[src/rtl/uart_pkg.sv]
// Shared types and constants for the parametrised UART receiver (uart_rx_param).
`timescale 1ns / 100ps
package uart_pkg;

    // Receiver frame states
    typedef enum logic [2:0] {
        StIdle,
        StStart,
        StData,
        StPar,
        StStop,
        StBrk
    } uart_state_e;

    // Parity modes
    localparam int unsigned PAR_NONE = 0;
    localparam int unsigned PAR_ODD  = 1;
    localparam int unsigned PAR_EVEN = 2;

    // Board clocks per oversample tick; never below 1 so the divider stays sane.
    function automatic int unsigned calc_div(input int unsigned board_freq,
                                             input int unsigned baud_rate,
                                             input int unsigned oversample);
        int unsigned div;
        div = board_freq / (baud_rate * oversample);
        return (div == 0) ? 32'd1 : div;
    endfunction

endpackage

[src/rtl/uart_baud_tick.sv]
// Oversample tick divider: one-cycle tick every DIV board clocks, restartable.
`timescale 1ns / 100ps
module uart_baud_tick #(
    parameter int unsigned DIV = 4
) (
    input  logic clk_board,
    input  logic reset_n,
    input  logic restart,
    output logic tick
);

    localparam int unsigned CntW = (DIV > 1) ? $clog2(DIV) : 1;
    localparam logic [CntW-1:0] CntLast = CntW'(DIV - 1);

    logic [CntW-1:0] cnt_q, cnt_d;

    // Next count: wrap at DIV-1, or jump to 0 when a frame starts
    always_comb begin
        cnt_d = cnt_q + CntW'(1);
        if (restart || (cnt_q == CntLast)) begin
            cnt_d = '0;
        end
    end

    // Counter register
    always_ff @(posedge clk_board or negedge reset_n) begin
        if (!reset_n) begin
            cnt_q <= '0;
        end else begin
            cnt_q <= cnt_d;
        end
    end

    assign tick = (cnt_q == CntLast);

endmodule

[src/rtl/uart_rx_param.sv]
// Parametrised UART receiver with valid/ready output, parity/framing/overrun
// status and line-break detection.
// Optional build macro UART_RX_MAJORITY_EN: each bit is the 2-of-3 majority of
// three mid-bit samples instead of a single sample.
`timescale 1ns / 100ps
module uart_rx_param
    import uart_pkg::*;
#(
    parameter int unsigned BOARD_FREQ = 64,
    parameter int unsigned BAUD_RATE  = 1,
    parameter int unsigned OVERSAMPLE = 16,
    parameter int unsigned DATA_BITS  = 8,
    parameter int unsigned MSB_FIRST  = 1,
    parameter int unsigned PARITY     = 0,
    parameter int unsigned STOP_BITS  = 1
) (
    input  logic                 clk_board,
    input  logic                 reset_n,
    input  logic                 enable,
    input  logic                 rx,
    output logic [DATA_BITS-1:0] data,
    output logic                 data_valid,
    input  logic                 data_ready,
    output logic                 parity_err,
    output logic                 framing_err,
    output logic                 overrun,
    output logic                 break_det,
    output logic                 busy
);

    localparam int unsigned DIV  = calc_div(BOARD_FREQ, BAUD_RATE, OVERSAMPLE);
    localparam int unsigned ScW  = $clog2(OVERSAMPLE);
    localparam int unsigned BcW  = 4;
`ifdef UART_RX_MAJORITY_EN
    // Decision lands on the last of the three votes
    localparam int unsigned SDec = OVERSAMPLE / 2;
`else
    localparam int unsigned SDec = OVERSAMPLE / 2 - 1;
`endif
    localparam logic [ScW-1:0] ScDec  = ScW'(SDec);
    // sc value right after a decision tick; keeps every later decision one bit apart
    localparam logic [ScW-1:0] ScNext = ScW'(SDec + 1);
    localparam logic [ScW-1:0] ScLast = ScW'(OVERSAMPLE - 1);
    localparam logic [BcW-1:0] BcData = BcW'(DATA_BITS - 1);
    localparam logic [BcW-1:0] BcStop = BcW'(STOP_BITS - 1);

    uart_state_e          state_q, state_d;
    logic [1:0]           rx_sync_q;
    logic                 rx_s;
    logic                 tick;
    logic                 restart;
    logic [ScW-1:0]       sc_q, sc_d;
    logic [BcW-1:0]       bc_q, bc_d;
    logic [DATA_BITS-1:0] shreg_q, shreg_d;
    logic                 par_bit_q, par_bit_d;
    logic                 stop_bad_q, stop_bad_d;
    logic                 stop_bad_now;
    logic                 bit_val;
    logic                 sample;
    logic                 frame_ok, frame_bad, frame_brk;
    logic                 par_calc, par_err_calc;
    logic                 handshake;

    logic [DATA_BITS-1:0] data_q, data_d;
    logic                 data_valid_q, data_valid_d;
    logic                 parity_err_q, parity_err_d;
    logic                 framing_err_q, framing_err_d;
    logic                 overrun_q, overrun_d;

    // Two-flop synchroniser for the asynchronous serial line (idles high)
    always_ff @(posedge clk_board or negedge reset_n) begin
        if (!reset_n) begin
            rx_sync_q <= 2'b11;
        end else begin
            rx_sync_q <= {rx_sync_q[0], rx};
        end
    end
    assign rx_s = rx_sync_q[1];

    uart_baud_tick #(
        .DIV (DIV)
    ) u_baud_tick (
        .clk_board (clk_board),
        .reset_n   (reset_n),
        .restart   (restart),
        .tick      (tick)
    );

`ifdef UART_RX_MAJORITY_EN
    localparam logic [ScW-1:0] ScEarly = ScW'(OVERSAMPLE / 2 - 2);
    localparam logic [ScW-1:0] ScMid   = ScW'(OVERSAMPLE / 2 - 1);
    logic [1:0] vote_q;

    // Capture the two early votes; the third is rx_s at the decision tick
    always_ff @(posedge clk_board or negedge reset_n) begin
        if (!reset_n) begin
            vote_q <= 2'b11;
        end else if (tick) begin
            if (sc_q == ScEarly) vote_q[0] <= rx_s;
            if (sc_q == ScMid)   vote_q[1] <= rx_s;
        end
    end
    assign bit_val = (vote_q[0] & vote_q[1]) | (vote_q[0] & rx_s) | (vote_q[1] & rx_s);
`else
    assign bit_val = rx_s;
`endif

    assign sample    = tick && (sc_q == ScDec);
    assign handshake = data_valid_q && data_ready;

    // Parity check over the assembled word and received parity bit
    always_comb begin
        par_calc = (^shreg_q) ^ par_bit_q;
        if (PARITY == PAR_ODD) begin
            par_err_calc = ~par_calc;
        end else if (PARITY == PAR_EVEN) begin
            par_err_calc = par_calc;
        end else begin
            par_err_calc = 1'b0;
        end
    end

    // Frame FSM next state, sample counting and bit assembly
    always_comb begin
        state_d      = state_q;
        sc_d         = sc_q;
        bc_d         = bc_q;
        shreg_d      = shreg_q;
        par_bit_d    = par_bit_q;
        stop_bad_d   = stop_bad_q;
        stop_bad_now = stop_bad_q | ~bit_val;
        restart      = 1'b0;
        frame_ok     = 1'b0;
        frame_bad    = 1'b0;
        frame_brk    = 1'b0;

        if (tick && (state_q == StStart || state_q == StData ||
                     state_q == StPar || state_q == StStop)) begin
            sc_d = (sc_q == ScLast) ? '0 : sc_q + ScW'(1);
        end

        case (state_q)
            StIdle: begin
                sc_d       = '0;
                bc_d       = '0;
                par_bit_d  = 1'b0;
                stop_bad_d = 1'b0;
                if (enable && !rx_s) begin
                    state_d = StStart;
                    restart = 1'b1;
                end
            end
            StStart: begin
                if (sample) begin
                    if (bit_val) begin
                        state_d = StIdle;
                        sc_d    = '0;
                    end else begin
                        state_d = StData;
                        sc_d    = ScNext;
                        bc_d    = '0;
                    end
                end
            end
            StData: begin
                if (sample) begin
                    if (MSB_FIRST != 0) begin
                        shreg_d = {shreg_q[DATA_BITS-2:0], bit_val};
                    end else begin
                        shreg_d = {bit_val, shreg_q[DATA_BITS-1:1]};
                    end
                    if (bc_q == BcData) begin
                        state_d = (PARITY != PAR_NONE) ? StPar : StStop;
                        sc_d    = ScNext;
                        bc_d    = '0;
                    end else begin
                        bc_d = bc_q + BcW'(1);
                    end
                end
            end
            StPar: begin
                if (sample) begin
                    par_bit_d = bit_val;
                    state_d   = StStop;
                    sc_d      = ScNext;
                    bc_d      = '0;
                end
            end
            StStop: begin
                if (sample) begin
                    if (bc_q == BcStop) begin
                        sc_d = '0;
                        if (!stop_bad_now) begin
                            frame_ok = 1'b1;
                            state_d  = StIdle;
                        end else if ((shreg_q == '0) && !par_bit_q) begin
                            // Line held low through a zero word: a break, not noise
                            frame_brk = 1'b1;
                            state_d   = StBrk;
                        end else begin
                            frame_bad = 1'b1;
                            state_d   = StIdle;
                        end
                    end else begin
                        bc_d       = bc_q + BcW'(1);
                        stop_bad_d = stop_bad_now;
                    end
                end
            end
            StBrk: begin
                sc_d = '0;
                if (rx_s) begin
                    state_d = StIdle;
                end
            end
            default: begin
                state_d = StIdle;
            end
        endcase

        // Disabling aborts the frame silently
        if (!enable) begin
            state_d   = StIdle;
            sc_d      = '0;
            restart   = 1'b0;
            frame_ok  = 1'b0;
            frame_bad = 1'b0;
            frame_brk = 1'b0;
        end
    end

    // Frame FSM and assembly registers
    always_ff @(posedge clk_board or negedge reset_n) begin
        if (!reset_n) begin
            state_q    <= StIdle;
            sc_q       <= '0;
            bc_q       <= '0;
            shreg_q    <= '0;
            par_bit_q  <= 1'b0;
            stop_bad_q <= 1'b0;
        end else begin
            state_q    <= state_d;
            sc_q       <= sc_d;
            bc_q       <= bc_d;
            shreg_q    <= shreg_d;
            par_bit_q  <= par_bit_d;
            stop_bad_q <= stop_bad_d;
        end
    end

    // Output word, handshake and status next state
    always_comb begin
        data_d        = data_q;
        data_valid_d  = data_valid_q;
        parity_err_d  = parity_err_q;
        overrun_d     = overrun_q;
        framing_err_d = frame_bad | frame_brk;

        if (handshake) begin
            data_valid_d = 1'b0;
            overrun_d    = 1'b0;
        end
        if (frame_ok) begin
            if (!data_valid_q || handshake) begin
                data_d       = shreg_q;
                parity_err_d = par_err_calc;
                data_valid_d = 1'b1;
            end else begin
                // Consumer stalled: keep the old word, drop the new one
                overrun_d = 1'b1;
            end
        end
    end

    // Output registers
    always_ff @(posedge clk_board or negedge reset_n) begin
        if (!reset_n) begin
            data_q        <= '0;
            data_valid_q  <= 1'b0;
            parity_err_q  <= 1'b0;
            framing_err_q <= 1'b0;
            overrun_q     <= 1'b0;
        end else begin
            data_q        <= data_d;
            data_valid_q  <= data_valid_d;
            parity_err_q  <= parity_err_d;
            framing_err_q <= framing_err_d;
            overrun_q     <= overrun_d;
        end
    end

    assign data        = data_q;
    assign data_valid  = data_valid_q;
    assign parity_err  = parity_err_q;
    assign framing_err = framing_err_q;
    assign overrun     = overrun_q;
    assign break_det   = (state_q == StBrk);
    assign busy        = (state_q != StIdle);

endmodule

[config.mk]
export PLATFORM = ihp-sg13g2
export DESIGN_NAME = uart_rx_param
export DESIGN_NICKNAME = d
export VERILOG_FILES = /design/src/rtl/uart_pkg.sv /design/src/rtl/uart_baud_tick.sv /design/src/rtl/uart_rx_param.sv
export SDC_FILE = /design/constraint.sdc
export NUM_CORES = 1
export LEC_CHECK = 0
export ABC_AREA = 1
export BUFFER_PORTS_ARGS = -buffer_cell sg13g2_buf_2
export CORE_MARGIN = 30
export CORE_UTILIZATION = 52
export DETAILED_ROUTE_END_ITERATION = 16
export PLACE_DENSITY_LB_ADDON = 0.12
export SYNTH_ARGS = -nofsm -noshare
export SYNTH_HDL_FRONTEND = slang
export SYNTH_SLANG_ARGS = --single-unit
export TNS_END_PERCENT = 100
[constraint.sdc]
create_clock -name clk_board -period 0.9 [get_ports clk_board]
set_input_delay 0.135 -clock clk_board [delete_from_list [all_inputs] [get_ports clk_board]]
set_output_delay 0.135 -clock clk_board [all_outputs]
set_load 0.05 [all_outputs]
[Yosys cells after proc, flatten, opt, wreduce, memory -nomap -nowiden]
Cells that the tools add are included.
Word-level totals
  register bits after elaboration: 36
  output and inout port bits: 14
  word-level logic and storage cells: 132
Cells by class
  add/sub/neg operators: 3
  eq/ne operators: 23
  multiplexer cells: 64
  bitwise logic cells: 3
  reduce and logical (&&, ||, !) cells: 27
Operators by type and width (count)
  $mux W4: 17
  $pmux W4 S5: 2
  $mux W3: 11
  $mux W1: 29
  $pmux W3 S6: 1
  $ne A3 B3 Y1 const B: 5
  $ne A2 B2 Y1 const B: 6
  $ne A3 B2 Y1 const B: 3
  $add A4 B1 Y4 const B: 2
  $eq A4 B3 Y1 const B: 2
  $logic_not A8 Y1: 1
  $reduce_and A8 Y1: 1
  $reduce_and A7 Y1: 1
  $eq A3 B2 Y1 const B: 2
  $eq A3 B3 Y1 const B: 2
  $reduce_and A2 Y1: 3
  $logic_and A1 B1 Y1: 5
  $logic_or A1 B1 Y1: 5
  $reduce_bool A5 Y1: 1
  $eq A4 B4 Y1 const B: 1
  $logic_not A4 Y1: 1
  $mux W2: 2
  $pmux W1 S2: 2
  $reduce_bool A2 Y1: 2
  other kinds (10): 13

[Logic depth before layout (Yosys ltp)]
Gate-level depths: netlist of run 1.
  depth after elaboration: 10
  gate-level depth with buffers: 10
  mapped depth without buffers: 10

[By module]
From an unflattened synthesis of run 1, not the netlist that was laid out.
Second synthesis, totals
  cell total of the unflattened synthesis: 220
  area total of the unflattened synthesis: 3325.8 sq um
Modules (own cells, without submodules)
  uart_rx_param: instances 1, cells an instance 211, area each 3167.9 sq um
  uart_baud_tick: instances 1, cells an instance 9, area each 157.9 sq um

[Worst setup path before layout of run 1]
OpenSTA, ideal clock, no wires.
  path kind: register to register
  start point: register state_q[2]
  end point: register state_q[0]
  library setup time: 118 ps
  arrival: 1270 ps
  data required time: 782 ps
  path slack: -488 ps
  stages on the path, launching flop included: 9
  buffers on the path: 0
  clock period less this slack: 1388 ps
  path through: dfrbpq_1 > inv_2 > nor3_1 > a21oi_1 > nand2_1 > nor2_2 > nor2_1 > nand2_1 > nand2_1
On the way
  word-level cells in the longest chain between the ends: 3
RTL lines
  from (decl): line uart_rx_param.sv:47  | uart_state_e state_q, state_d;
  from (signal assigned): line uart_rx_param.sv:235  | state_q <= StIdle;
  from (signal assigned): line uart_rx_param.sv:242  | state_q <= state_d;
  $eq A3 B3 Y1 (*)
  named net break_det: line uart_rx_param.sv:27  | output logic break_det,
  $ne A3 B2 Y1 (no line) or $pmux W3 S6 (tied branches)
  $reduce_and A8 Y1 (no line) or $mux W3 (tied branches)
Mark *: on every way through the listed nets, which the timed path passes. The rest lies on a longest branch.
A chain may end at the register's enable or synchronous reset.

[Worst setup path after layout of run 1]
  start point: register state_q[2]
  end point: register bc_q[2]
On the way
  word-level cells in the longest chain between the ends: 3
RTL lines
  $eq A3 B1 Y1, or another cell as far along: line uart_rx_param.sv:142  | case (state_q)
  $reduce_bool A5 Y1 (no line) or $ne A2 B2 Y1 (tied branches)
  $reduce_and A7 Y1 (no line)
  to (signal assigned): line uart_rx_param.sv:237  | bc_q <= '0;
  to (signal assigned): line uart_rx_param.sv:244  | bc_q <= bc_d;
  to (decl): line uart_rx_param.sv:53  | logic [BcW-1:0] bc_q, bc_d;
Parallel ways exist; a longest one is shown, timed or not.

==> impl_results.html, run 1 <==
<table>
<tr><th>Metric</th><th>Value</th></tr>
<tr><th colspan="2">Cells and area</th></tr>
<tr><td>Diodes inserted</td><td>0</td></tr>
<tr><td>Layout overhead on the synthesized area</td><td>36.0%</td></tr>
<tr><td>Fraction of final layout cells sized beyond drive strength 1</td><td>0.261</td></tr>
<tr><td>Post-route non-filler standard cell count</td><td>329</td></tr>
<tr><td>Post-layout utilization of the core</td><td>0.743</td></tr>
<tr><td>Post-route cell area</td><td>0.00442 mm²</td></tr>
<tr><td>Final net count</td><td>329</td></tr>
<tr><th colspan="2">Clock network</th></tr>
<tr><td>H-tree Lvls</td><td>3</td></tr>
<tr><td>CTS buffer count</td><td>9</td></tr>
<tr><td>Num Clock Sinks</td><td>36</td></tr>
<tr><td>Worst-skew pair later-pin latency</td><td>0.22 ns</td></tr>
<tr><td>Buffers from clock root to sink, at most</td><td>2</td></tr>
<tr><td>Cell at the root of the clock tree</td><td>sg13g2_buf_4</td></tr>
<tr><td>Clock tree from TritonCTS</td><td>built</td></tr>
<tr><td>Register clock-pin slew on the reported worst setup and hold paths</td><td>0.05 ns</td></tr>
<tr><th colspan="2">Synth</th></tr>
<tr><td>Share of the synthesized area in the top cell type</td><td>0.542</td></tr>
<tr><td>Most used DFF post-synth</td><td>sg13g2_dfrbpq_1</td></tr>
<tr><td>Cell taking the most area after synthesis</td><td>sg13g2_dfrbpq_1</td></tr>
<tr><td>#FFs+latches synth</td><td>36</td></tr>
<tr><td>Total number of yosys warnings</td><td>1</td></tr>
<tr><td>Synth top cells by count</td><td>sg13g2_nand2_1 (59), sg13g2_dfrbpq_1 (36), sg13g2_inv_1 (30), sg13g2_o21ai_1 (29), sg13g2_nor2_1 (20)</td></tr>
<tr><td>Portion of the post-synthesis area used by sequential elements</td><td>0.542</td></tr>
<tr><td>Mapped Cells</td><td>221</td></tr>
<tr><td>Most instantiated library cell after synthesis</td><td>sg13g2_nand2_1</td></tr>
<tr><td>Nets in the synthesized netlist</td><td>226</td></tr>
<tr><td>Netlist Area Pre-Place</td><td>0.00325 mm²</td></tr>
<tr><td>Syn_area_per_cell</td><td>14.7 µm²</td></tr>
<tr><td>Post-synth cell types</td><td>25</td></tr>
<tr><td>Leading post-synthesis cells by cell area</td><td>sg13g2_dfrbpq_1 (54%), sg13g2_nand2_1 (13%), sg13g2_o21ai_1 (8.1%)</td></tr>
<tr><th colspan="2">GRT</th></tr>
<tr><td>Pin count of the biggest net entering global routing</td><td>9</td></tr>
<tr><td>Number of antenna violations at the first check in global routing</td><td>0</td></tr>
<tr><td>Global-route wire length before repair</td><td>10100 µm</td></tr>
<tr><td>Overall global routing resource usage</td><td>0.0455</td></tr>
<tr><td>Number of global-route vias before repair</td><td>1722</td></tr>
<tr><td>Total congestion overflow after global routing</td><td>0</td></tr>
<tr><th colspan="2">Timing</th></tr>
<tr><td>Upper clock frequency limit</td><td>941 MHz</td></tr>
<tr><td>Normalized max-slew margin</td><td>0.901</td></tr>
<tr><td>Unrepaired setup endpoints after global routing</td><td>true</td></tr>
<tr><td>Crit path setup slack, layout</td><td>-0.163 ns</td></tr>
<tr><td>Worst Tran Pin Value</td><td>0.247 ns</td></tr>
<tr><td>Final setup violation count</td><td>33</td></tr>
<tr><td>Number of max-fanout violations in the final report</td><td>0</td></tr>
<tr><td>Final worst clock skew</td><td>0.00811 ns</td></tr>
<tr><td>Final-report max-slew violation count</td><td>0</td></tr>
<tr><td>Time the worst path needs with I/O delays and setup</td><td>1.06 ns</td></tr>
<tr><td>Final Hold Viols</td><td>0</td></tr>
<tr><td>Fin Setup TNS</td><td>-2.58 ns</td></tr>
<tr><td>Ratio of final minimum period to clock period</td><td>1.18</td></tr>
<tr><td>Worst Hold Margin</td><td>0.148 ns</td></tr>
<tr><th colspan="2">Die</th></tr>
<tr><td>Die area</td><td>0.0193 mm²</td></tr>
<tr><td>Inserted tap cell count</td><td>0</td></tr>
<tr><td>Num ports</td><td>19</td></tr>
<tr><td>Width of the die</td><td>139 µm</td></tr>
<tr><td>Row count</td><td>20</td></tr>
<tr><td>Die H</td><td>139 µm</td></tr>
<tr><td>Initial core utilization</td><td>0.546</td></tr>
<tr><td>Floorplan core area</td><td>0.00595 mm²</td></tr>
<tr><th colspan="2">Setup path</th></tr>
<tr><td>CP Data Arrival Time</td><td>1.16 ns</td></tr>
<tr><td>Cells traversed along the worst timing path</td><td>inv_4 &gt; nand2_1 &gt; nor2_2 &gt; inv_1 &gt; buf_1 &gt; nand2_1 &gt; o21ai_1 &gt; a21oi_1 &gt; nand2_1 &gt; o21ai_1</td></tr>
<tr><td>Worst reg2reg startpoint</td><td>state_q[2]</td></tr>
<tr><td>Length in cells of the worst reg-to-reg path</td><td>10</td></tr>
<tr><td>Worst Setup End Kind</td><td>flop</td></tr>
<tr><td>Slowest stage delay, CP</td><td>0.21 ns</td></tr>
<tr><td>Setup slack, reg-to-reg</td><td>-0.16 ns</td></tr>
<tr><td>Required time at the endpoint of the critical path</td><td>1.00 ns</td></tr>
<tr><td>CP Max Fanout</td><td>4</td></tr>
<tr><td>Crit path kind</td><td>reg2reg</td></tr>
<tr><td>Worst path slowest cell</td><td>sg13g2_dfrbpq_2</td></tr>
<tr><td>Type of origin of the critical path</td><td>flop</td></tr>
<tr><td>Critical R2R Capture</td><td>bc_q[2]</td></tr>
<tr><td>Most common cell type on the critical path</td><td>sg13g2_nand2_1</td></tr>
<tr><td>CP Launch Point</td><td>state_q[2]</td></tr>
<tr><td>Combined buffer and inverter count along the critical path</td><td>3</td></tr>
<tr><td>Top Family by Delay on Critical Path</td><td>simple AND/OR/NAND/NOR gates</td></tr>
<tr><th colspan="2">Routing</th></tr>
<tr><td>Via count</td><td>1670</td></tr>
<tr><td>Number of nets with antenna violations after routing</td><td>0</td></tr>
<tr><td>Vias per std cell</td><td>5.08</td></tr>
<tr><td>1st-pass router iterations</td><td>4</td></tr>
<tr><td>Post-detailed-routing wire length</td><td>6230 µm</td></tr>
<tr><td>Number of design rule violations left after detail routing</td><td>0</td></tr>
<tr><td>Per-cell routed wire length</td><td>18.9 µm</td></tr>
<tr><td>Drt initial violations</td><td>153</td></tr>
<tr><th colspan="2">Power</th></tr>
<tr><td>Cell area power density</td><td>987 mW/mm²</td></tr>
<tr><td>Total net switching power</td><td>1.04 mW</td></tr>
<tr><td>Register share of total power</td><td>0.544</td></tr>
<tr><td>Max IR drop VDD</td><td>0.00908 V</td></tr>
<tr><td>Sw Share</td><td>0.238</td></tr>
<tr><td>Leak pwr</td><td>121 nW</td></tr>
<tr><td>Total internal power</td><td>3.33 mW</td></tr>
<tr><td>Post-route total power</td><td>4.36 mW</td></tr>
<tr><td>Share of power burned in combinational logic</td><td>0.271</td></tr>
<tr><td>Clk pwr share</td><td>0.185</td></tr>
<tr><th colspan="2">Placement</th></tr>
<tr><td>Post-placement cell count</td><td>302</td></tr>
<tr><td>Routability congestion estimate</td><td>0.506</td></tr>
<tr><td>Number of I/O port buffers</td><td>17</td></tr>
<tr><td>HPWL after detailed placement</td><td>4690 µm</td></tr>
<tr><td>Placement-stage cell area</td><td>0.00393 mm²</td></tr>
<tr><td>Minimum setup slack after placement</td><td>-0.130 ns</td></tr>
<tr><th colspan="2">Hold path</th></tr>
<tr><td>Worst Hold Class</td><td>in2async</td></tr>
<tr><th colspan="2">Flow run</th></tr>
<tr><td>Count of max-cap constraint violations</td><td>0</td></tr>
<tr><th colspan="2">Run status</th></tr>
<tr><td>Run status</td><td>complete, but fails checks</td></tr>
<tr><td>Violations in the final reports</td><td>setup timing</td></tr>
</table>
-- placed cells by master (no fill, tap or decap), drive strengths merged --
master | synthesis | layout
inv | 32 | 36
nor2b | 2 | 2
a21oi | 7 | 7
buf | 4 | 107
xnor2 | 1 | 1
nand2b | 1 | 1
dlygate4sd3 | 0 | 1
nor4 | 1 | 1
nand2 | 63 | 63
nand3 | 10 | 10
and2 | 2 | 2
nor3 | 9 | 9
a21o | 1 | 1
dfrbpq | 36 | 36
o21ai | 29 | 29
nor2 | 22 | 22
tielo | 1 | 1
-- how the worst max path moves through the flow --
stage                             to  slack, ns  depth (start not counted)
after floorplan           state_q[0]      -0.15                          8
after CTS                    bc_q[0]      -0.12                          8
after global routing         bc_q[0]      -0.24                          8
final                        bc_q[2]      -0.16                         10
after detailed placement     bc_q[1]      -0.13                          8
after global placement       bc_q[1]      -0.10                          8
-- worst register-to-register path: stages (launching register included) --
cell and delay (ns):
sg13g2_dfrbpq_2 0.21, sg13g2_inv_4 0.04, sg13g2_nand2_1 0.09, sg13g2_nor2_2 0.09, sg13g2_inv_1 0.06, sg13g2_buf_1 0.07
sg13g2_nand2_1 0.06, sg13g2_o21ai_1 0.10, sg13g2_a21oi_1 0.11, sg13g2_nand2_1 0.08, sg13g2_o21ai_1 0.04
-- logic make-up (layout without fill, tap and decap cells) --
logic type | count (synthesis) | in the layout | synth area share
buf+inv | 36 | 144 | 0.0742
other cells | 1 | 1 | 0.00223
compound gates | 37 | 37 | 0.106
flops | 36 | 36 | 0.542
simple gates | 110 | 110 | 0.271
xor+xnor | 1 | 1 | 0.00446
-- power groups by stage --
| stage | Clock, mW | Sequential [mW] | Combinational, mW |
|---|---|---|---|
| finish | 0.809 | 2.37 | 1.18 |
| global route | 0.896 | 2.37 | 1.29 |
| CTS | 0.827 | 2.36 | 0.978 |
| detailed placement | 0 | 2.39 | 0.825 |
| global placement | 0 | 2.38 | 0.807 |
| floorplan | 0 | 2.38 | 0.448 |
-- state kept, by name (all words and copies together), names as in the netlist --
register / count
data: 8
shreg_q: 8
bc_q: 4
sc_q: 4
state_q: 3
rx_sync_q: 2
u_baud_tick.cnt_q: 2
data_valid: 1
framing_err: 1
overrun: 1
par_bit_q: 1
stop_bad_q: 1
-- per-layer routing --
layer   wire length, µm  up-vias  track usage
Metal5                0        -            0
Metal4              126        0            0
Metal3             2840       21       0.0761
Metal2             3260      712        0.109
Metal1                -      937            -
-- timing repair --
item / 4_1_cts / 5_1_grt
setup endpoints to repair: 36 / 36
gates resized for setup: 24 / 16
setup buffers: 18 / 7
pin swaps: 13 / 10
hold buffers: 0 / 1
endpoints found under the hold margin: 0 / 1
-- cell type report --
class                      count  area, µm²
sequential                    36       1770
fill                         294       1530
multi-input combinational    148       1340
timing repair buffer          96        940
inverter                      32        185
clock buffer                  12        152
clock inverter                 4       21.8
tie                            1       7.26
(Power assumes the default switching activity.)
==> inputs of run 2 (changes only) <==
--- a/config.mk
+++ b/config.mk
@@ -7,8 +7,10 @@
 export LEC_CHECK = 0
 export ABC_AREA = 1
 export BUFFER_PORTS_ARGS = -buffer_cell sg13g2_buf_2
+export CELL_PAD_IN_SITES_DETAIL_PLACEMENT = 0
+export CELL_PAD_IN_SITES_GLOBAL_PLACEMENT = 1
 export CORE_MARGIN = 30
-export CORE_UTILIZATION = 52
+export CORE_UTILIZATION = 41
 export DETAILED_ROUTE_END_ITERATION = 16
 export PLACE_DENSITY_LB_ADDON = 0.12
 export SYNTH_ARGS = -nofsm -noshare
==> impl_results.html, run 2 (synthesis results as in run 1) <==
<table>
<tr><th>Metric</th><th>Value</th></tr>
<tr><th colspan="2">Power</th></tr>
<tr><td>Cell area power density</td><td>949 mW/mm²</td></tr>
<tr><td>Leak pwr</td><td>215 nW</td></tr>
<tr><td>Max IR drop VDD</td><td>0.00817 V</td></tr>
<tr><th colspan="2">GRT</th></tr>
<tr><td>Number of antenna violations at the first check in global routing</td><td>0</td></tr>
<tr><td>Global-route wire length before repair</td><td>10400 µm</td></tr>
<tr><td>Overall global routing resource usage</td><td>0.0417</td></tr>
<tr><td>Number of global-route vias before repair</td><td>1769</td></tr>
<tr><td>Pin count of the biggest net entering global routing</td><td>9</td></tr>
<tr><td>Total congestion overflow after global routing</td><td>0</td></tr>
<tr><th colspan="2">Setup path</th></tr>
<tr><td>Cells traversed along the worst timing path</td><td>nand2_2 &gt; nor2b_2 &gt; nand2_2 &gt; nor2_1 &gt; and2_2 &gt; nand2_2 &gt; buf_8 &gt; o21ai_1</td></tr>
<tr><td>Worst Setup End Kind</td><td>flop</td></tr>
<tr><td>CP Max Fanout</td><td>7</td></tr>
<tr><td>Required time at the endpoint of the critical path</td><td>0.99 ns</td></tr>
<tr><td>Type of origin of the critical path</td><td>flop</td></tr>
<tr><td>Most common cell type on the critical path</td><td>sg13g2_nand2_2</td></tr>
<tr><td>Worst path slowest cell</td><td>sg13g2_dfrbpq_2</td></tr>
<tr><td>CP Data Arrival Time</td><td>1.16 ns</td></tr>
<tr><td>Crit path kind</td><td>reg2reg</td></tr>
<tr><td>Slowest stage delay, CP</td><td>0.19 ns</td></tr>
<tr><th colspan="2">Routing</th></tr>
<tr><td>1st-pass router iterations</td><td>4</td></tr>
<tr><td>Post-detailed-routing wire length</td><td>6720 µm</td></tr>
<tr><td>Vias per std cell</td><td>5.03</td></tr>
<tr><td>Number of design rule violations left after detail routing</td><td>0</td></tr>
<tr><td>Number of nets with antenna violations after routing</td><td>0</td></tr>
<tr><td>Via count</td><td>1735</td></tr>
<tr><td>Drt initial violations</td><td>89</td></tr>
<tr><td>Per-cell routed wire length</td><td>19.5 µm</td></tr>
<tr><th colspan="2">Timing</th></tr>
<tr><td>Worst Tran Pin Value</td><td>0.211 ns</td></tr>
<tr><td>Final-report max-slew violation count</td><td>0</td></tr>
<tr><td>Unrepaired setup endpoints after global routing</td><td>true</td></tr>
<tr><td>Worst Hold Margin</td><td>0.161 ns</td></tr>
<tr><td>Crit path setup slack, layout</td><td>-0.176 ns</td></tr>
<tr><td>Time the worst path needs with I/O delays and setup</td><td>1.08 ns</td></tr>
<tr><td>Number of max-fanout violations in the final report</td><td>0</td></tr>
<tr><td>Ratio of final minimum period to clock period</td><td>1.20</td></tr>
<tr><td>Final Hold Viols</td><td>0</td></tr>
<tr><td>Final setup violation count</td><td>34</td></tr>
<tr><td>Final worst clock skew</td><td>0.00544 ns</td></tr>
<tr><td>Upper clock frequency limit</td><td>929 MHz</td></tr>
<tr><td>Normalized max-slew margin</td><td>0.916</td></tr>
<tr><th colspan="2">Die</th></tr>
<tr><td>Num ports</td><td>19</td></tr>
<tr><td>Row count</td><td>23</td></tr>
<tr><td>Die H</td><td>149 µm</td></tr>
<tr><td>Initial core utilization</td><td>0.421</td></tr>
<tr><td>Floorplan core area</td><td>0.00772 mm²</td></tr>
<tr><td>Inserted tap cell count</td><td>0</td></tr>
<tr><td>Die area</td><td>0.0222 mm²</td></tr>
<tr><td>Width of the die</td><td>149 µm</td></tr>
<tr><th colspan="2">Placement</th></tr>
<tr><td>Number of I/O port buffers</td><td>17</td></tr>
<tr><td>HPWL after detailed placement</td><td>4810 µm</td></tr>
<tr><td>Post-placement cell count</td><td>302</td></tr>
<tr><td>Placement-stage cell area</td><td>0.00392 mm²</td></tr>
<tr><td>Routability congestion estimate</td><td>0.485</td></tr>
<tr><th colspan="2">Cells and area</th></tr>
<tr><td>Most frequent cells in the layout</td><td>sg13g2_buf_1 (75), sg13g2_nand2_1 (41), sg13g2_inv_1 (30), sg13g2_o21ai_1 (29), sg13g2_dfrbpq_1 (28)</td></tr>
<tr><td>Layout overhead on the synthesized area</td><td>42.0%</td></tr>
<tr><td>Leading cell type in the layout, fill and taps excluded</td><td>sg13g2_buf_1</td></tr>
<tr><td>Post-route non-filler standard cell count</td><td>345</td></tr>
<tr><td>Sequential standard cell area</td><td>0.00178 mm²</td></tr>
<tr><td>Multi-input logic area</td><td>0.00139 mm²</td></tr>
<tr><td>Post-route cell area</td><td>0.00462 mm²</td></tr>
<tr><td>Fraction of final layout cells sized beyond drive strength 1</td><td>0.310</td></tr>
<tr><td>Final net count</td><td>345</td></tr>
<tr><td>Filler Cells Inserted</td><td>444</td></tr>
<tr><td>Diodes inserted</td><td>0</td></tr>
<tr><th colspan="2">Clock network</th></tr>
<tr><td>H-tree Lvls</td><td>3</td></tr>
<tr><td>Num Clock Sinks</td><td>36</td></tr>
<tr><td>Buffers from clock root to sink, at most</td><td>2</td></tr>
<tr><td>Cell at the root of the clock tree</td><td>sg13g2_buf_4</td></tr>
<tr><td>Register clock-pin slew on the reported worst setup and hold paths</td><td>0.04 ns</td></tr>
<tr><td>CTS buffer count</td><td>9</td></tr>
<tr><td>Worst-skew pair later-pin latency</td><td>0.22 ns</td></tr>
<tr><td>Clock tree from TritonCTS</td><td>built</td></tr>
<tr><th colspan="2">Flow run</th></tr>
<tr><td>Count of max-cap constraint violations</td><td>0</td></tr>
<tr><th colspan="2">Run status</th></tr>
<tr><td>Run status</td><td>complete, but fails checks</td></tr>
<tr><td>Violations in the final reports</td><td>setup timing</td></tr>
<tr><th colspan="2">Hold path</th></tr>
<tr><td>Worst Hold Class</td><td>in2async</td></tr>
</table>
==> run 2: per-layer routing <==
metal | global-route usage | up-vias | wire length (µm)
Metal2 | 0.103 | 745 | 3830
Metal4 | 0 | 0 | 78
Metal1 | - | 971 | -
Metal3 | 0.0676 | 19 | 2820
Metal5 | 0 | - | 0
==> run 2: worst max-delay path: cells and delay by family (launching register included) <==
kind	cells	cell delay, ns
flip-flops	1	0.19
buffers and inverters	1	0.11
AND/OR/NAND/NOR	6	0.54
AO/OA/AOI/OAI	1	0.09
==> run 2: repair_timing <==
| action | in CTS | in global routing |
|---|---|---|
| setup endpoints to repair | 35 | 34 |
| setup buffers | 18 | 16 |
| endpoints found under the hold margin | 0 | 1 |
| resized for setup | 29 | 33 |
| hold buffers | 0 | 1 |
| pin swaps | 9 | 27 |
==> run 2: final timing paths <==
path,startpoint,to,slack (ns),depth (start not counted)
worst min register to register,rx_sync_q[0],rx_sync_q[1],0.20,0
worst min-delay path,reset_n,sc_q[1],0.16,1
max in group asynchronous,reset_n,data[2],0.46,2
worst max-delay path,u_baud_tick.cnt_q[1],data[2],-0.18,8
min in group clk_board,data_ready,overrun,0.17,4
worst max register to register,u_baud_tick.cnt_q[1],data[2],-0.18,8
==> run 2: power by group <==
part / total, mW / internal, mW / switching [mW]
Sequential: 2.37 / 2.32 / 0.0508
Combinational: 1.20 / 0.570 / 0.626
Clock: 0.818 / 0.417 / 0.401
Total: 4.38 / 3.31 / 1.08
==> run 2: metrics by stage <==
step                      power [mW]  setup TNS (ns)  setup WS, ns   util
after global placement          3.13           -2.30        -0.151  0.507
after global routing            4.58           -5.88        -0.241  0.598
after CTS                       4.09           -3.36        -0.162  0.562
final                           4.38           -3.85        -0.176  0.598
after floorplan                 2.83           -1.54        -0.146      -
after detailed placement        3.14           -2.70        -0.174  0.507
==> run 2: area by class of cell <==
type	count	area share
flip-flops and latches	36	0.385
multi-input cells	148	0.301
repair buffers	112	0.234
inverters	32	0.0409
clock buffers	12	0.0330
clock inverters	4	0.00472
tie cells	1	0.00157
==> inputs of run 3 (changes only) <==
--- a/config.mk
+++ b/config.mk
@@ -12,7 +12,7 @@
 export CORE_MARGIN = 30
 export CORE_UTILIZATION = 41
 export DETAILED_ROUTE_END_ITERATION = 16
-export PLACE_DENSITY_LB_ADDON = 0.12
+export PLACE_DENSITY_LB_ADDON = 0.1
 export SYNTH_ARGS = -nofsm -noshare
 export SYNTH_HDL_FRONTEND = slang
 export SYNTH_SLANG_ARGS = --single-unit
==> impl_results.html, run 3 (synthesis results as in run 1) <==
<table>
<tr><th>Metric</th><th>Value</th></tr>
<tr><th colspan="2">Cells and area</th></tr>
<tr><td>Fraction of final layout cells sized beyond drive strength 1</td><td>0.330</td></tr>
<tr><td>Filler Cells Inserted</td><td>423</td></tr>
<tr><td>Diodes inserted</td><td>0</td></tr>
<tr><td>Most frequent cells in the layout</td><td>sg13g2_buf_1 (70), sg13g2_nand2_1 (36), sg13g2_inv_1 (29), sg13g2_o21ai_1 (29), sg13g2_dfrbpq_1 (28)</td></tr>
<tr><td>Final net count</td><td>345</td></tr>
<tr><td>Layout overhead on the synthesized area</td><td>43.0%</td></tr>
<tr><td>Leading cell type in the layout, fill and taps excluded</td><td>sg13g2_buf_1</td></tr>
<tr><th colspan="2">Setup path</th></tr>
<tr><td>Combined buffer and inverter count along the critical path</td><td>3</td></tr>
<tr><td>Setup slack, reg-to-reg</td><td>-0.18 ns</td></tr>
<tr><td>Critical R2R Capture</td><td>bc_q[2]</td></tr>
<tr><td>CP Data Arrival Time</td><td>1.17 ns</td></tr>
<tr><td>Slowest stage delay, CP</td><td>0.19 ns</td></tr>
<tr><td>Worst Setup End Kind</td><td>flop</td></tr>
<tr><td>Worst path slowest cell</td><td>sg13g2_dfrbpq_1</td></tr>
<tr><td>WP depth</td><td>11</td></tr>
<tr><td>CP Launch Point</td><td>u_baud_tick.cnt_q[1]</td></tr>
<tr><td>Worst reg2reg startpoint</td><td>u_baud_tick.cnt_q[1]</td></tr>
<tr><td>Type of origin of the critical path</td><td>flop</td></tr>
<tr><td>Required time at the endpoint of the critical path</td><td>1.00 ns</td></tr>
<tr><td>Top Family by Delay on Critical Path</td><td>simple AND/OR/NAND/NOR gates</td></tr>
<tr><td>Crit path kind</td><td>reg2reg</td></tr>
<tr><td>CP Max Fanout</td><td>8</td></tr>
<tr><td>Length in cells of the worst reg-to-reg path</td><td>11</td></tr>
<tr><td>Cells traversed along the worst timing path</td><td>nand2_2 &gt; nor2b_2 &gt; nand2_2 &gt; buf_8 &gt; buf_8 &gt; nor2_2 &gt; nor2_2 &gt; a21oi_2 &gt; buf_8 &gt; nand2_2 &gt; o21ai_1</td></tr>
<tr><th colspan="2">Routing</th></tr>
<tr><td>Via count</td><td>1863</td></tr>
<tr><td>1st-pass router iterations</td><td>4</td></tr>
<tr><td>DR WL Metal3</td><td>2850 µm</td></tr>
<tr><td>Metal2 WL</td><td>4180 µm</td></tr>
<tr><td>Per-cell routed wire length</td><td>21.0 µm</td></tr>
<tr><td>Number of nets with antenna violations after routing</td><td>0</td></tr>
<tr><td>Length of routed Metal4 wiring</td><td>142 µm</td></tr>
<tr><td>Vias per std cell</td><td>5.45</td></tr>
<tr><td>Post-detailed-routing wire length</td><td>7170 µm</td></tr>
<tr><td>DR top layer</td><td>Metal4</td></tr>
<tr><td>Drt initial violations</td><td>116</td></tr>
<tr><td>Number of design rule violations left after detail routing</td><td>0</td></tr>
<tr><th colspan="2">Run status</th></tr>
<tr><td>Run status</td><td>complete, but fails checks</td></tr>
<tr><td>Violations in the final reports</td><td>setup timing</td></tr>
<tr><th colspan="2">Timing</th></tr>
<tr><td>Worst Tran Pin Value</td><td>0.244 ns</td></tr>
<tr><td>Number of max-fanout violations in the final report</td><td>0</td></tr>
<tr><td>Unrepaired setup endpoints after global routing</td><td>true</td></tr>
<tr><td>Ratio of final minimum period to clock period</td><td>1.20</td></tr>
<tr><td>Final setup violation count</td><td>35</td></tr>
<tr><td>Final Hold Viols</td><td>0</td></tr>
<tr><td>Final-report max-slew violation count</td><td>0</td></tr>
<tr><td>Time the worst path needs with I/O delays and setup</td><td>1.08 ns</td></tr>
<tr><td>Fin Setup TNS</td><td>-4.41 ns</td></tr>
<tr><td>Crit path setup slack, layout</td><td>-0.178 ns</td></tr>
<tr><td>Upper clock frequency limit</td><td>928 MHz</td></tr>
<tr><td>Normalized max-slew margin</td><td>0.903</td></tr>
<tr><td>Final worst clock skew</td><td>0.00695 ns</td></tr>
<tr><th colspan="2">Power</th></tr>
<tr><td>Total net switching power</td><td>1.11 mW</td></tr>
<tr><td>Sw Share</td><td>0.249</td></tr>
<tr><td>Leak pwr</td><td>219 nW</td></tr>
<tr><td>Clk pwr share</td><td>0.174</td></tr>
<tr><td>Cell area power density</td><td>956 mW/mm²</td></tr>
<tr><td>Share of power burned in combinational logic</td><td>0.291</td></tr>
<tr><td>Total internal power</td><td>3.34 mW</td></tr>
<tr><td>Max IR drop VDD</td><td>0.0113 V</td></tr>
<tr><td>Register share of total power</td><td>0.535</td></tr>
<tr><th colspan="2">Flow run</th></tr>
<tr><td>Count of max-cap constraint violations</td><td>0</td></tr>
<tr><th colspan="2">Placement</th></tr>
<tr><td>Routability congestion estimate</td><td>0.484</td></tr>
<tr><td>Number of I/O port buffers</td><td>17</td></tr>
<tr><td>Minimum setup slack after placement</td><td>-0.207 ns</td></tr>
<tr><td>HPWL after detailed placement</td><td>5150 µm</td></tr>
<tr><th colspan="2">Die</th></tr>
<tr><td>Width of the die</td><td>149 µm</td></tr>
<tr><td>Inserted tap cell count</td><td>0</td></tr>
<tr><td>Die area</td><td>0.0222 mm²</td></tr>
<tr><td>Initial core utilization</td><td>0.421</td></tr>
<tr><td>Floorplan core area</td><td>0.00772 mm²</td></tr>
<tr><td>Num ports</td><td>19</td></tr>
<tr><td>Die H</td><td>149 µm</td></tr>
<tr><td>Row count</td><td>23</td></tr>
<tr><th colspan="2">GRT</th></tr>
<tr><td>Number of global-route vias before repair</td><td>1807</td></tr>
<tr><td>Overall global routing resource usage</td><td>0.0437</td></tr>
<tr><td>Total congestion overflow after global routing</td><td>0</td></tr>
<tr><td>Pin count of the biggest net entering global routing</td><td>9</td></tr>
<tr><td>Global-route wire length before repair</td><td>10900 µm</td></tr>
<tr><td>Number of antenna violations at the first check in global routing</td><td>0</td></tr>
<tr><th colspan="2">Clock network</th></tr>
<tr><td>Clock tree from TritonCTS</td><td>built</td></tr>
<tr><td>Buffers from clock root to sink, at most</td><td>2</td></tr>
<tr><td>Register clock-pin slew on the reported worst setup and hold paths</td><td>0.05 ns</td></tr>
<tr><td>Num Clock Sinks</td><td>36</td></tr>
<tr><td>Worst-skew pair later-pin latency</td><td>0.23 ns</td></tr>
<tr><td>CTS buffer count</td><td>9</td></tr>
<tr><td>Cell at the root of the clock tree</td><td>sg13g2_buf_4</td></tr>
<tr><td>H-tree Lvls</td><td>3</td></tr>
<tr><th colspan="2">Hold path</th></tr>
<tr><td>Worst Hold Class</td><td>in2async</td></tr>
</table>
==> run 3: cell types whose count changed in the layout (fill, tap and decap cells not counted), moves of 2 or more <==
cell	before	now
sg13g2_buf_1	75	70
sg13g2_buf_8	10	12
sg13g2_nand2_1	41	36
sg13g2_nand2_2	22	27
sg13g2_nor2_1	11	13
sg13g2_nor2_2	11	9
==> run 3: per-stage QoR <==
step           hold WS, ns  instance area [µm²]  cells   util  power, mW
2_1_floorplan        0.184                 3310    221      -       2.83
3_3_place_gp         0.191                 3920    299  0.507       3.13
3_5_place_dp         0.189                 3920    299  0.507       3.15
4_1_cts            0.00332                 4390    331  0.569       4.10
5_1_grt              0.126                 4650    342  0.602       4.63
6_report             0.145                 4650    342  0.602       4.44
==> run 3: how the worst max path moves through the flow <==
stage | endpoint | slack (ns)
floorplan | state_q[0] | -0.15
global placement | bc_q[3] | -0.14
detailed placement | bc_q[3] | -0.21
CTS | data[4] | -0.15
global route | state_q[0] | -0.27
finish | bc_q[2] | -0.18
==> run 3: what timing repair did <==
action	CTS	global route
pin swaps	14	22
gates resized for setup	39	28
endpoints found under the setup margin	36	34
hold buffers	0	1
setup buffers	20	14
hold endpoints to repair	0	1
==> run 3: power groups by stage <==
stage          logic (mW)  registers (mW)  clock network [mW]
2_1_floorplan       0.448            2.38                   0
3_3_place_gp        0.749            2.39                   0
3_5_place_dp        0.765            2.39                   0
4_1_cts             0.941            2.37               0.792
5_1_grt              1.39            2.38               0.859
6_report             1.29            2.38               0.772
==> run 3: worst register-to-register path: cells and delay by family, from the launching register on <==
family,cells,stage delay (ns)
and+or+nand+nor,6,0.37
buffers and inverters,3,0.27
DFF,1,0.19
AOI/OAI and AO/OA,2,0.12
==> run 3: per-layer routing <==
layer,GRT usage,vias up
Metal5,0,-
Metal4,0,0
Metal3,0.0630,34
Metal2,0.118,858
Metal1,-,971
==> run 3: area by class of cell <==
type,count,area [µm²],share of cell area
clock inverter,4,21.8,0.00468
clock buffer,9,131,0.0281
inverter,32,194,0.0418
multi-input combinational,148,1400,0.301
tie,1,7.26,0.00156
timing repair buffer,112,1120,0.240
sequential,36,1780,0.383
